### src/rtl/adc_spi_sampler_if.sv
// Signal bundle between the sampler and its surroundings: conversion control,
// the SPI pins towards the ADC and the sample stream towards the filter.
interface adc_spi_sampler_if;
    logic       en_i;
    logic [2:0] channel_i;
    logic       miso_i;
    logic       sclk_o;
    logic       mosi_o;
    logic       cs_no;
    logic [9:0] signal_o;
    logic       sample_o;
    logic       overrun_o;

    // Sampler side
    modport master (
        input  en_i, channel_i, miso_i,
        output sclk_o, mosi_o, cs_no, signal_o, sample_o, overrun_o
    );

    // Environment side (controller, ADC pins, downstream filter)
    modport slave (
        output en_i, channel_i, miso_i,
        input  sclk_o, mosi_o, cs_no, signal_o, sample_o, overrun_o
    );
endinterface

### src/rtl/adc_spi_sampler.sv
// Paced MCP3008-style acquisition: one 16-SCLK SPI frame per sample tick,
// result presented on signal_o with a single-cycle sample_o strobe.
module adc_spi_sampler #(
    parameter int unsigned CLK_DIV    = 4,
    parameter int unsigned SAMPLE_DIV = 2500
) (
    input  logic               clk_i,
    input  logic               rst_ni,
    adc_spi_sampler_if.master  bus
);

    localparam int unsigned TW = (SAMPLE_DIV > 1) ? $clog2(SAMPLE_DIV) : 1;
    localparam int unsigned DW = $clog2(CLK_DIV);

    localparam logic [2:0] StIdle  = 3'd0;
    localparam logic [2:0] StSetup = 3'd1;
    localparam logic [2:0] StShift = 3'd2;
    localparam logic [2:0] StHold  = 3'd3;
    localparam logic [2:0] StDone  = 3'd4;

    logic [TW-1:0] timer_q;
    logic          tick;

    logic [2:0]    state_q, state_d;
    logic [DW-1:0] div_q, div_d;
    logic [3:0]    bit_q, bit_d;
    logic [9:0]    shreg_q, shreg_d;
    logic [2:0]    ch_q, ch_d;
    logic          sclk_q, sclk_d;
    logic          mosi_q, mosi_d;
    logic          cs_n_q, cs_n_d;
    logic [9:0]    signal_q, signal_d;
    logic          sample_q, sample_d;
    logic          overrun_q, overrun_d;
    logic          div_end;

    // Command bit n (1-based): start, single-ended, ch[2:0], then zeros.
    function automatic logic frame_bit(input logic [4:0] n, input logic [2:0] ch);
        case (n)
            5'd1, 5'd2: frame_bit = 1'b1;
            5'd3:       frame_bit = ch[2];
            5'd4:       frame_bit = ch[1];
            5'd5:       frame_bit = ch[0];
            default:    frame_bit = 1'b0;
        endcase
    endfunction

    assign tick    = bus.en_i && (timer_q == TW'(SAMPLE_DIV - 1));
    assign div_end = (div_q == DW'(CLK_DIV - 1));

    // Sample-rate timer, held at zero while disabled.
    always_ff @(posedge clk_i or negedge rst_ni) begin
        if (!rst_ni) begin
            timer_q <= '0;
        end else if (!bus.en_i || tick) begin
            timer_q <= '0;
        end else begin
            timer_q <= timer_q + 1'b1;
        end
    end

    // Frame sequencing, SCLK/MOSI generation and MISO capture.
    always_comb begin
        state_d   = state_q;
        div_d     = div_q;
        bit_d     = bit_q;
        shreg_d   = shreg_q;
        ch_d      = ch_q;
        sclk_d    = sclk_q;
        mosi_d    = mosi_q;
        cs_n_d    = cs_n_q;
        signal_d  = signal_q;
        sample_d  = 1'b0;
        overrun_d = overrun_q;

        // A tick outside IDLE is dropped and only flagged.
        if (tick && (state_q != StIdle)) begin
            overrun_d = 1'b1;
        end
        if (!bus.en_i) begin
            overrun_d = 1'b0;
        end

        case (state_q)
            StIdle: begin
                if (tick) begin
                    state_d = StSetup;
                    cs_n_d  = 1'b0;
                    ch_d    = bus.channel_i;
                    mosi_d  = frame_bit(5'd1, bus.channel_i);
                    shreg_d = '0;
                    div_d   = '0;
                    bit_d   = '0;
                end
            end
            StSetup: begin
                if (div_end) begin
                    div_d   = '0;
                    bit_d   = '0;
                    sclk_d  = 1'b1;
                    state_d = StShift;
                end else begin
                    div_d = div_q + 1'b1;
                end
            end
            StShift: begin
                if (!div_end) begin
                    div_d = div_q + 1'b1;
                end else begin
                    div_d = '0;
                    if (sclk_q) begin
                        // Falling edge: present the bit for the next rising edge.
                        sclk_d = 1'b0;
                        mosi_d = frame_bit({1'b0, bit_q} + 5'd2, ch_q);
                    end else if (bit_q == 4'd15) begin
                        state_d = StHold;
                    end else begin
                        // Rising edge number bit_q+2; data bits arrive on edges 7..16.
                        bit_d  = bit_q + 1'b1;
                        sclk_d = 1'b1;
                        if (bit_q >= 4'd5) begin
                            shreg_d = {shreg_q[8:0], bus.miso_i};
                        end
                    end
                end
            end
            StHold: begin
                if (div_end) begin
                    div_d    = '0;
                    state_d  = StDone;
                    cs_n_d   = 1'b1;
                    mosi_d   = 1'b0;
                    sample_d = 1'b1;
                    signal_d = shreg_q;
                end else begin
                    div_d = div_q + 1'b1;
                end
            end
            StDone: begin
                state_d = StIdle;
            end
            default: begin
                state_d = StIdle;
                cs_n_d  = 1'b1;
                sclk_d  = 1'b0;
                mosi_d  = 1'b0;
            end
        endcase
    end

    // State and registered outputs; reset aborts any frame immediately.
    always_ff @(posedge clk_i or negedge rst_ni) begin
        if (!rst_ni) begin
            state_q   <= StIdle;
            div_q     <= '0;
            bit_q     <= '0;
            shreg_q   <= '0;
            ch_q      <= '0;
            sclk_q    <= 1'b0;
            mosi_q    <= 1'b0;
            cs_n_q    <= 1'b1;
            signal_q  <= '0;
            sample_q  <= 1'b0;
            overrun_q <= 1'b0;
        end else begin
            state_q   <= state_d;
            div_q     <= div_d;
            bit_q     <= bit_d;
            shreg_q   <= shreg_d;
            ch_q      <= ch_d;
            sclk_q    <= sclk_d;
            mosi_q    <= mosi_d;
            cs_n_q    <= cs_n_d;
            signal_q  <= signal_d;
            sample_q  <= sample_d;
            overrun_q <= overrun_d;
        end
    end

    assign bus.sclk_o    = sclk_q;
    assign bus.mosi_o    = mosi_q;
    assign bus.cs_no     = cs_n_q;
    assign bus.signal_o  = signal_q;
    assign bus.sample_o  = sample_q;
    assign bus.overrun_o = overrun_q;

endmodule

### src/flat_wrapper.sv
// flat-port wrapper written by rule: the top's interface ports become plain ports
module adc_spi_sampler_flat 
#(
    parameter int unsigned CLK_DIV    = 4,
    parameter int unsigned SAMPLE_DIV = 2500
)
  (clk_i, rst_ni, bus_en_i, bus_channel_i, bus_miso_i, bus_sclk_o, bus_mosi_o, bus_cs_no, bus_signal_o, bus_sample_o, bus_overrun_o);
  adc_spi_sampler_if bus_i ();
  input  logic clk_i;
  input  logic rst_ni;
  input wire logic [$bits(bus_i.en_i)-1:0] bus_en_i;
  input wire logic [$bits(bus_i.channel_i)-1:0] bus_channel_i;
  input wire logic [$bits(bus_i.miso_i)-1:0] bus_miso_i;
  output wire logic [$bits(bus_i.sclk_o)-1:0] bus_sclk_o;
  output wire logic [$bits(bus_i.mosi_o)-1:0] bus_mosi_o;
  output wire logic [$bits(bus_i.cs_no)-1:0] bus_cs_no;
  output wire logic [$bits(bus_i.signal_o)-1:0] bus_signal_o;
  output wire logic [$bits(bus_i.sample_o)-1:0] bus_sample_o;
  output wire logic [$bits(bus_i.overrun_o)-1:0] bus_overrun_o;
  assign bus_i.en_i = bus_en_i;
  assign bus_i.channel_i = bus_channel_i;
  assign bus_i.miso_i = bus_miso_i;
  assign bus_sclk_o = bus_i.sclk_o;
  assign bus_mosi_o = bus_i.mosi_o;
  assign bus_cs_no = bus_i.cs_no;
  assign bus_signal_o = bus_i.signal_o;
  assign bus_sample_o = bus_i.sample_o;
  assign bus_overrun_o = bus_i.overrun_o;
  adc_spi_sampler #(.CLK_DIV(CLK_DIV), .SAMPLE_DIV(SAMPLE_DIV)) u_core (.clk_i(clk_i), .rst_ni(rst_ni), .bus(bus_i));
endmodule
### config.mk
export PLATFORM = asap7
export DESIGN_NAME = adc_spi_sampler_flat
export DESIGN_NICKNAME = d
export VERILOG_FILES = /design/src/rtl/adc_spi_sampler_if.sv /design/src/rtl/adc_spi_sampler.sv /design/src/flat_wrapper.sv
export SDC_FILE = /design/constraint.sdc
export NUM_CORES = 1
export LEC_CHECK = 0
export ABC_AREA = 1
export BUFFER_PORTS_ARGS = -buffer_cell BUFx2_ASAP7_75t_R
export CAP_MARGIN = 15
export CELL_PAD_IN_SITES_DETAIL_PLACEMENT = 1
export CELL_PAD_IN_SITES_GLOBAL_PLACEMENT = 1
export CORE_ASPECT_RATIO = 0.9
export CORE_MARGIN = 1.5
export CORE_UTILIZATION = 45
export CORNER = BC
export CTS_CLUSTER_SIZE = 16
export DETAILED_ROUTE_END_ITERATION = 10
export PLACE_DENSITY_LB_ADDON = 0.1
export SLEW_MARGIN = 15
export SYNTH_ARGS = -nofsm -noshare
export SYNTH_HDL_FRONTEND = slang
export SYNTH_SLANG_ARGS = --single-unit
### constraint.sdc
# times in ps, capacitances in fF
create_clock -name clk_i -period 260 [get_ports clk_i]
set_input_delay 26 -clock clk_i [delete_from_list [all_inputs] [get_ports clk_i]]
set_output_delay 26 -clock clk_i [all_outputs]
set_load 5 [all_outputs]
# Word-level counts from Yosys, hierarchy flattened
# Cells that the tools add are included.
dict set report word_totals {
  output_inout_bits 15
  word_cells 105
  regBits 49
  ram_bits 0
  n_memories 0
  romBits 0
  latchBits 0
}
dict set report classes {
  magnitude_cmp 1
  addsub 4
  n_div 0
  n_shift 0
  multipliers 0
  eq_ne 22
  muxes 40
  n_reduce_logical 23
  bitwise 3
}
# op count
set ops {}
lappend ops {{$mux W10} 5}
lappend ops {{$mux W4} 5}
lappend ops {{$pmux W10 S2} 1}
lappend ops {{$mux W3} 6}
lappend ops {{$reduce_and A6 Y1} 3}
lappend ops {{$ne A2 B1 Y1 const B} 8}
lappend ops {{$mux W1} 13}
lappend ops {{$add A12 B1 Y12 const B} 1}
lappend ops {{$eq A12 B12 Y1 const B} 1}
lappend ops {{$mux W12} 1}
lappend ops {{$pmux W3 S4} 1}
lappend ops {{$pmux W4 S3} 1}
lappend ops {{$eq A5 B2 Y1 const B} 2}
lappend ops {{$eq A5 B3 Y1 const B} 2}
lappend ops {{$reduce_or A3 Y1} 3}
lappend ops {{$pmux W1 S4} 2}
lappend ops {{$eq A3 B2 Y1 const B} 2}
lappend ops {{$pmux W1 S3} 2}
lappend ops {{$reduce_and A2 Y1} 3}
lappend ops {{$reduce_and A3 Y1} 2}
lappend ops {{$reduce_bool A3 Y1} 2}
lappend ops {{$add A4 B2 Y5 const B} 1}
lappend ops {{$eq A5 B1 Y1 const B} 1}
lappend ops {{$reduce_and A5 Y1} 1}
lappend ops {{17 further kinds} 24}

# Depth between registers and ports, before layout
# Gate-level depths: netlist (run 1).
dict set report logic_depth {
  depth_word 7
  ltp_mapped 9
  depth_no_buf 9
}

# Worst setup path after synthesis (run 1)
# OpenSTA, ideal clock, no wires.
dict set report synth_path {
  path_kind {register -> register}
  startpoint {register u_core.state_q[2]}
  endpoint {register u_core.shreg_q[4]}
  setup_time_ps 15.0
  arrival_time_ps 188.1
  required_time_ps 245.0
  path_buffers 1
  stages_incl_launch_ff 8
  setup_slack_ps 56.9
  period_less_slack_ps 203.1
  path_cell_list {DFFASRHQNx1 -> NAND2x2 -> NOR2x2 -> AND2x4 -> AOI21x1 -> BUFx6f -> AOI21x1 -> NOR2x2}
}
dict set report synth_via {
  elab_chain_len 3
}
# item line_no
set synth_lines {}
lappend synth_lines {{start: declaration} adc_spi_sampler.sv:24} ;# logic [2:0] state_q, state_d;
lappend synth_lines {{start signal: assignment} adc_spi_sampler.sv:154} ;# state_q <= StIdle;
lappend synth_lines {{start signal: assignment} adc_spi_sampler.sv:166} ;# state_q <= state_d;
lappend synth_lines {{$eq A3 B2 Y1 or $logic_not A3 Y1 (tied branches)} adc_spi_sampler.sv:84} ;# case (state_q)
lappend synth_lines {{$ne A2 B2 Y1 (no line) (tied with other cells)} n/a}
lappend synth_lines {{$reduce_and A6 Y1 (no line)} n/a}
lappend synth_lines {{end signal: assignment} adc_spi_sampler.sv:169} ;# shreg_q <= shreg_d;
lappend synth_lines {{end: declaration} adc_spi_sampler.sv:27} ;# logic [9:0] shreg_q, shreg_d;
# Parallel ways exist; a longest one is shown, timed or not.
# A chain may end at the register's enable or synchronous reset.

# Worst setup path after layout (run 1)
dict set report layout_path {
  startpoint {register u_core.state_q[2]}
  endpoint {register u_core.shreg_q[9]}
}
# Same word-level chain as after synthesis.

==> run metrics, run 1 <==
share of the synthesized area in the top cell type 41.5%; Mapped Avg Cell Area 0.138 um^2; cell count after synthesis 324; Post-route DRC 0; final core utilization 53.0%; P_leak 25.5 nW; Final ANT Viol Nets 0; unique cell type count in the Yosys netlist 25; Detailed Route WL 773 um; DR iter-0 viols 53; Worst path slowest cell DFFASRHQNx1; vias in the first global route 2793; row cnt 34; Port Buf Inserts 21; clk root buf BUFx2; Reg area 18.6 um^2; status finished clean; Worst Hold Class in2reg; post-DP HPWL 609 um; Seq/Total Area, Yosys 41.5%; unrepaired setup endpoints after global routing false; filler instances 716; Synth area leaders DFFASRHQNx1, NOR3x1, NOR2x1; clock-pin slew on the worst setup and hold paths 35 ps; Antenna Cells 0; nets 410; drt pass-1 iters 3; Least-Margin Pin Slew 172 ps; # setup viols final 0; largest net degree at the start of global routing 50; gr ovfl total 0; H-tree levels 2; total CTS buffers 5; Max Clk Rate 4.42 GHz; crit path capture type flop; area of the multi-input gates 22.9 um^2; Total GRT Usage 6.00%; # clock sinks 49; TritonCTS clock tree built; critical path fanouts, max 14; routability cong. 0.523; Required @ worst endpoint 288 ps; Synth area leader DFFASRHQNx1; fin crit share 87.1%; YS warnings 1; die width 13.5 um; Clk Latency, worst-skew pair 43 ps; share of layout cells above drive strength 1 21.0%; most frequent cells in the layout INVx1, DFFASRHQNx1, TIEHIx1, NOR2x1, BUFx2; vias 2801; Initial Utilization 46.5%; I/O pin count 22; vias per cell 5.93; worst path cell trace NAND2x2 -> NOR2x2 -> OAI21x1 -> NAND2x2 -> NOR3x1 -> NOR2x2; Worst Skew 4.41 ps; chip height 12.5 um; Seq cells post-synth 49; total setup buffers inserted after CTS 0; Max Cap Viol 0; Cell Area, Synth 44.7 um^2; Routed WL per cell 1.64 um; Final Max Slew Viols 0; crit path kind reg2reg; setup TNS 0 ps; Max transition margin 46.4%; peak supply drop 1.92 mV; die area 168 um^2; Fin. Hold Viols 0; most common cell after layout, fill and taps aside INVx1; startpoint types flop; clk buf depth 2; first-pass GRT wire length 1.30 mm; power per cell area 6300 mW/mm^2; Final min period 226 ps; area grow syn2layout 14.0%; Core Box Area 96.2 um^2; critical path arrival 255 ps; CP peak stage delay 60 ps
==> Yosys cell counts, drive strengths merged <==
cell	instances
NAND2	33
AND3	16
XOR2	1
TIEHI	1
AO21	19
AOI211	2
AOI22	1
INV	56
OA21	5
NAND3	3
BUF	6
AND2	20
OR4	2
DFFASRHQN	49
NOR2	53
OAI21	8
AOI21	27
NOR3	22
==> state kept, by name, indices dropped and copies added (netlist names) <==
signal,flops
u_core.bus.cs_no,1
u_core.timer_q,12
u_core.bus.overrun_o,1
u_core.bit_q,4
u_core.shreg_q,10
u_core.bus.signal_o,10
u_core.ch_q,3
u_core.state_q,3
u_core.bus.sclk_o,1
u_core.bus.mosi_o,1
u_core.div_q,2
u_core.bus.sample_o,1
==> what timing repair did <==
item	CTS	global route
endpoints found under the hold margin	5	0
hold buffers	4	0
gates resized for setup	0	0
==> report_power, final <==
part | total [mW] | switching, mW | internal (mW)
Combinational | 0.0217 | 0.0170 | 0.00472
Sequential | 0.167 | 0.00207 | 0.164
Clock | 0.133 | 0.0961 | 0.0367
Total | 0.321 | 0.115 | 0.206
==> metal layers <==
layer	GRT usage [%]	wire length [um]	part of all wire (%)	up-vias
M7	0	0	0	-
M3	11.9	376	49	64
M6	0	0	0	0
M4	1.59	39	5.0	15
M5	1.38	15	1.9	0
M1	-	-	-	1127
M2	14.3	342	44	1595
==> final cells by class <==
type	instances	share of cell area, %
clock buffers	6	0.858
multi-input cells	212	44.9
flip-flops and latches	49	36.4
well taps	68	3.89
inverters	56	4.89
tie cells	49	4.20
clock inverters	2	0.343
repair buffers	30	4.43
==> worst max-delay path, delay by kind of cell (launching register included) <==
kind             cells  cell delay, ps
AND/OR/NAND/NOR      5             121
AO/OA/AOI/OAI        1              27
flip-flops           1              60
==> logic make-up after synthesis <==
| group | count (synthesis) | share of synthesized area (%) |
|---|---|---|
| and+or+nand+nor | 149 | 35.8 |
| AOI/OAI and AO/OA | 62 | 15.1 |
| buffers and inverters | 62 | 7.17 |
| DFF | 49 | 41.5 |
| xor gates and xnor gates | 1 | 0.359 |
| other | 1 | 0.0978 |
==> metrics by stage <==
step                worst slack [ps]  cell area (um^2)  std cells  hold WS, ps  power [mW]
CTS                             33.2              51.0        472         2.91       0.323
global placement                42.8              50.1        460         39.9       0.192
detailed placement              39.3              50.1        460         41.2       0.192
floorplan                       56.9              46.8        372        0.208       0.184
finish                          33.6              51.0        472         3.73       0.321
global route                    25.0              51.0        472         1.48       0.332
==> path summary, 6_finish.rpt <==
check	start	endpoint	slack (ps)	cells after the start
worst max register to register	u_core.state_q[2]$_DFFE_PN0P_	u_core.shreg_q[9]$_DFFE_PN0P_	34	6
max in group asynchronous	rst_ni	u_core.bus.cs_no$_DFFE_PN1P_	201	1
min in group asynchronous	rst_ni	u_core.bus.overrun_o$_DFFE_PN0P_	6	1
worst min register to register	u_core.bus.cs_no$_DFFE_PN1P_	u_core.bus.cs_no$_DFFE_PN1P_	41	1
worst min-delay path	bus_channel_i[0]	u_core.ch_q[0]$_DFFE_PN0P_	4	3
worst max-delay path	u_core.state_q[2]$_DFFE_PN0P_	u_core.shreg_q[9]$_DFFE_PN0P_	34	6
(Power assumes the default switching activity.)
==> run 2, diff against run 1 <==
CORE_MARGIN = 1   (was 1.5)
==> run 2 against run 1 <==
Worst setup slack worse by 3.3 ps. Global-route usage is 0.89 points higher. Utilization up 0.23 points. Critical path type unchanged. Critical endpoint is now u_core.bit_q[2]$_DFFE_PN0P_. Largest cell class unchanged.
==> run metrics, run 2 (synthesized netlist as in run 1, its figures left out) <==
status finished clean; die area 143 um^2 (-15%); filler instances 714 (-0.28%); DR iter-0 viols 43 (-19%); cell-internal power 207 uW (+0.30%); Worst path slowest cell DFFASRHQNx1; Worst Hold Class in2reg; vias 2795 (-0.21%); Switch Pwr 115 uW (-0.17%); Least-Margin Pin Slew 130 ps (-42.0 ps); most common cell after layout, fill and taps aside INVx1; clk root buf BUFx2; clk buf depth 2 (unchanged); peak supply drop 2.59 mV (+35%); power per cell area 6280 mW/mm^2 (-0.30%); routability cong. 0.515 (-1.4%); fin crit share 88.3% (+1.3 points); M3 Use GR 13.4% (+1.4 points); total setup buffers inserted after CTS 0 (unchanged); M4 GRT Util 1.85% (+0.27 points); Final Max Slew Viols 0 (unchanged); Hold EP u_core.ch_q[0]$_DFFE_PN0P_; post-DP HPWL 599 um (-1.5%); Core Box Area 96.2 um^2 (unchanged); Initial Utilization 46.5% (unchanged); area grow syn2layout 14.4%; Comb pwr share 7.0% (+0.2 points); TritonCTS clock tree built; reg2reg start u_core.state_q[2]$_DFFE_PN0P_; clock-pin slew on the worst setup and hold paths 34 ps (about the same); Final min period 230 ps (+3.27 ps); worst reg2reg endpoint u_core.bit_q[2]$_DFFE_PN0P_; max FFs per register 12 (unchanged); Hold Path Cell Cnt 3 (unchanged); area of the multi-input gates 22.9 um^2 (unchanged); crit path capture type flop; H-tree levels 2 (unchanged); largest net degree at the start of global routing 36 (-28%); Worst Hold Launch bus_channel_i[0]; reg2reg path depth 6 (unchanged); Seq pwr share 51.8% (about the same); Port Buf Inserts 21 (unchanged); critical path arrival 258 ps (+3 ps); first-pass GRT wire length 1.29 mm (-0.61%); Bufs and invs on worst path 0 (unchanged); M2 Use GR 17.2% (+2.9 points); Max Cap Viol 0 (unchanged); CP peak stage delay 61 ps (about the same); final core utilization 53.2% (+0.23 points); chip height 11.5 um (-8.0%); Final ANT Viol Nets 0 (unchanged); setup TNS 0 ps (unchanged); unrepaired setup endpoints after global routing false; sw frac 35.8% (-0.11 points); # setup viols final 0 (unchanged); P_leak 25.8 nW (+0.83%); R2R setup slack 30 ps (-3 ps); Clk Latency, worst-skew pair 43 ps (about the same); die width 12.5 um (-7.4%); post-layout instance area 51.2 um^2 (+0.43%); most frequent cells in the layout INVx1, DFFASRHQNx1, TIEHIx1, NOR2x1, BUFx2; total CTS buffers 5 (unchanged); critical path fanouts, max 14 (unchanged); Worst Skew 4.66 ps (+0.258 ps); crit path kind reg2reg; row cnt 34 (unchanged); clock network power share 41.2% (-0.2 points); Max transition margin 59.5% (+13 points); Total GRT Usage 6.89% (+0.89 points); Placement Cell Area 50.2 um^2 (+0.29%); drt pass-1 iters 3 (unchanged); vias per cell 5.90 (-0.64%); vias in the first global route 2761 (-1.1%); Fin. Hold Viols 0 (unchanged); kind of cell adding the most delay to the critical path simple AND/OR/NAND/NOR gates; Required @ worst endpoint 288 ps (about the same); busiest grt layer M2; Detailed Route WL 748 um (-3.2%); most flop-heavy register u_core.timer_q; Routed WL per cell 1.58 um (-3.6%); gr ovfl total 0 (unchanged); I/O pin count 22 (unchanged); CTS resizes 0 (unchanged); share of layout cells above drive strength 1 21.4% (+0.39 points); worst path cell trace NAND2x2 -> NOR2x2 -> OAI21x1 -> NAND2x2 -> NOR3x1 -> NOR2x2; nets 412 (+0.49%); Max Clk Rate 4.35 GHz (-1.4%); Antenna Cells 0 (unchanged); startpoint types flop; Reg area 18.6 um^2 (unchanged); # clock sinks 49 (unchanged); Post-route DRC 0 (unchanged)
-- run 2: how the worst max path moves through the flow --
stage	end	from	slack, ps	depth (start not counted)
after floorplan	u_core.shreg_q[4]$_DFFE_PN0P_	u_core.state_q[2]$_DFFE_PN0P_	57	7
after global placement	u_core.shreg_q[5]$_DFFE_PN0P_	u_core.state_q[2]$_DFFE_PN0P_	44	6
after detailed placement	u_core.bit_q[2]$_DFFE_PN0P_	u_core.state_q[2]$_DFFE_PN0P_	40	6
after CTS	u_core.shreg_q[8]$_DFFE_PN0P_	u_core.state_q[2]$_DFFE_PN0P_	34	6
after global routing	u_core.shreg_q[8]$_DFFE_PN0P_	u_core.state_q[2]$_DFFE_PN0P_	23	6
final	u_core.bit_q[2]$_DFFE_PN0P_	u_core.state_q[2]$_DFFE_PN0P_	30	6
-- run 2: worst min-delay path, cell delays in order --
cell and delay (ps):
BUFx2 10, BUFx2 12, AO21x1 14
-- run 2: metal layers --
metal | vias to the layer above | wire length [um]
M5 | 0 | 13
M6 | 0 | 0
M2 | 1580 | 332
M7 | - | 0
M3 | 71 | 361
M4 | 13 | 40
M1 | 1131 | -
-- run 2: layout make-up --
type | instances | share of cell area [%]
tie cells | 49 | 4.19
multi-input cells | 212 | 44.7
inverters | 56 | 4.87
repair buffers | 32 | 4.84
clock inverters | 2 | 0.342
clock buffers | 6 | 0.854
well taps | 68 | 3.87
flip-flops and latches | 49 | 36.3
-- run 2: power by group through the flow --
stage	Clock (mW)	Sequential (mW)	Combinational, mW
detailed placement	0	0.172	0.0208
CTS	0.135	0.166	0.0225
global placement	0	0.172	0.0208
floorplan	0	0.172	0.0123
finish	0.133	0.166	0.0225
global route	0.142	0.167	0.0243
-- run 2: stage by stage --
stage	hold WS [ps]	power (mW)	setup slack [ps]	cells
3_5_place_dp	41.4	0.193	40.1	461
6_report	4.15	0.322	30.3	474
5_1_grt	1.97	0.333	23.1	474
3_3_place_gp	40.0	0.193	44.1	461
4_1_cts	3.88	0.323	34.3	474
2_1_floorplan	0.208	0.184	56.9	372
-- run 2: what timing repair did --
action	in CTS	in global routing
endpoints found under the hold margin	7	0
endpoints found under the setup margin	0	0
hold buffers	5	0
==> run 3, diff against run 2 <==
CELL_PAD_IN_SITES_DETAIL_PLACEMENT = default   (was 1)
CELL_PAD_IN_SITES_GLOBAL_PLACEMENT = default   (was 1)
CORE_MARGIN = 1.5   (was 1)
CORE_UTILIZATION = 40   (was 45)
PLACE_DENSITY_LB_ADDON = default   (was 0.1)
==> run 3 against run 2 <==
Sequential share of layout area is 0.19 points lower. Register-to-register slack better by 4 ps. Flip-flop and latch count unchanged. Cell count grew 0.84%. Count of clock-buffer cells in the layout unchanged.
==> run metrics, run 3 (synthesized netlist as in run 1, its figures left out) <==
Least-Margin Pin Slew 89.2 ps (-40.4 ps); power per cell area 6650 mW/mm^2 (+5.9%); M2 WL 346 um (+4.2%); H-tree levels 2 (unchanged); largest net degree at the start of global routing 28 (-22%); setup TNS 0 ps (unchanged); Final min period 226 ps (-3.64 ps); total CTS buffers 5 (unchanged); row cnt 36 (+5.9%); Critical Path Start u_core.state_q[2]$_DFFE_PN0P_; critical path arrival 258 ps (about the same); Routed WL per cell 1.54 um (-2.2%); Initial Utilization 41.4% (-5.1 points); # setup viols final 0 (unchanged); max FFs per register 12 (unchanged); most common cell after layout, fill and taps aside INVx1; first-pass GRT wire length 1.27 mm (-1.6%); Post-route DRC 0 (unchanged); filler instances 585 (-18%); Detailed Route WL 738 um (-1.3%); WL M3 339 um (-6.1%); die width 14.1 um (+13%); Max Cap Viol 0 (unchanged); Final Max Slew Viols 0 (unchanged); most flop-heavy register u_core.timer_q; Max transition margin 72.1% (+13 points); clk root buf BUFx4; clock-pin slew on the worst setup and hold paths 23 ps (-11 ps); nets 412 (unchanged); unrepaired setup endpoints after global routing false; peak supply drop 2.11 mV (-18%); drt pass-1 iters 2 (-1); die area 184 um^2 (+29%); wire length on M4 35 um (-13%); fin crit share 86.9% (-1.4 points); crit path capture type flop; clk buf depth 2 (unchanged); Total GRT Usage 5.33% (-1.6 points); chip height 13.0 um (+14%); gr ovfl total 0 (unchanged); Max Clk Rate 4.42 GHz (+1.6%); pre-CTS WS 39.5 ps (-0.666 ps); # clock sinks 49 (unchanged); CTS resizes 0 (unchanged); DR iter-0 viols 29 (-33%); area grow syn2layout 15.0%; vias 2757 (-1.4%); startpoint types flop; most frequent cells in the layout INVx1, DFFASRHQNx1, TIEHIx1, NOR2x1, NAND2x1; Final ANT Viol Nets 0 (unchanged); Max Used Layer M5; Worst Skew 3.65 ps (-1.01 ps); P_leak 25.9 nW (+0.63%); Fin. Hold Viols 0 (unchanged); share of layout cells above drive strength 1 21.4% (unchanged); critical path fanouts, max 14 (unchanged); status finished clean; Worst Hold Class in2async; final worst slack 33.9 ps (+3.64 ps); Port Buf Inserts 21 (unchanged); reg2reg start u_core.state_q[2]$_DFFE_PN0P_; vias in the first global route 2778 (+0.62%); I/O pin count 22 (unchanged); routability cong. 0.503 (-2.4%); final hold slack 2.92 ps (-1.23 ps); Antenna Cells 0 (unchanged); crit path kind reg2reg; TritonCTS clock tree built; Clk Latency, worst-skew pair 44 ps (+2 ps); Required @ worst endpoint 291 ps (+3 ps); vias per cell 5.77 (-2.2%); post-DP HPWL 562 um (-6.2%); Core Box Area 108 um^2 (+12%)
## run 3: per-stage QoR
stage	std cells	area (um^2)	util [%]	power [mW]
2_1_floorplan	372	46.8	-	0.184
3_3_place_gp	465	50.3	46.5	0.193
5_1_grt	478	51.5	47.6	0.355
4_1_cts	478	51.5	47.6	0.346
6_report	478	51.5	47.6	0.342
3_5_place_dp	465	50.3	46.5	0.193
## run 3: path summary, 6_finish.rpt
path                                                      endpoint  slack (ps)  cells after the start
worst max-delay path                   u_core.bit_q[1]$_DFFE_PN0P_          34                      7
worst min-delay path            u_core.bus.signal_o[5]$_DFFE_PN0P_           3                      2
worst max register to register         u_core.bit_q[1]$_DFFE_PN0P_          34                      7
worst min register to register        u_core.bus.cs_no$_DFFE_PN1P_          40                      1
max in group asynchronous              u_core.div_q[1]$_DFFE_PN0P_         189                      3
min in group clk_i                      u_core.ch_q[2]$_DFFE_PN0P_           4                      3
## run 3: timing repair
| action | CTS | global route |
|---|---|---|
| setup buffers | 0 | 0 |
| endpoints found under the hold margin | 30 | 0 |
| hold buffers | 5 | 0 |
| setup endpoints to repair | 0 | 0 |
## run 3: power by group
group          switching, mW  leakage (nW)  internal, mW  total [mW]
sequential           0.00199          5.04         0.164       0.166
combinational         0.0172          20.3       0.00538      0.0226
clock                 0.0971         0.554        0.0564       0.153
total                  0.116          25.9         0.226       0.342
## run 3: critical path, cell delays in order, from the launching register on
cell and delay [ps]:
DFFASRHQNx1 58, NAND2x2 23, NOR2x2 29, AND2x4 20, INVx2 6, NAND2x2 33
NOR3x1 25, NOR2x2 9
## run 3: cell type report
class | count | area, um^2 | area share, %
clock buffers | 6 | 0.583 | 1.13
repair buffers | 32 | 2.48 | 4.82
well taps | 72 | 2.10 | 4.08
tie cells | 49 | 2.14 | 4.17
flip-flops and latches | 49 | 18.6 | 36.1
multi-input cells | 212 | 22.9 | 44.5
clock inverters | 2 | 0.175 | 0.340
inverters | 56 | 2.49 | 4.85
## run 3: metal layers
| metal | vias to the layer above | track usage (%) |
|---|---|---|
| M7 | - | 0 |
| M6 | 0 | 0 |
| M5 | 0 | 1.23 |
| M4 | 17 | 1.35 |
| M3 | 73 | 10.4 |
| M2 | 1536 | 13.0 |
| M1 | 1131 | - |
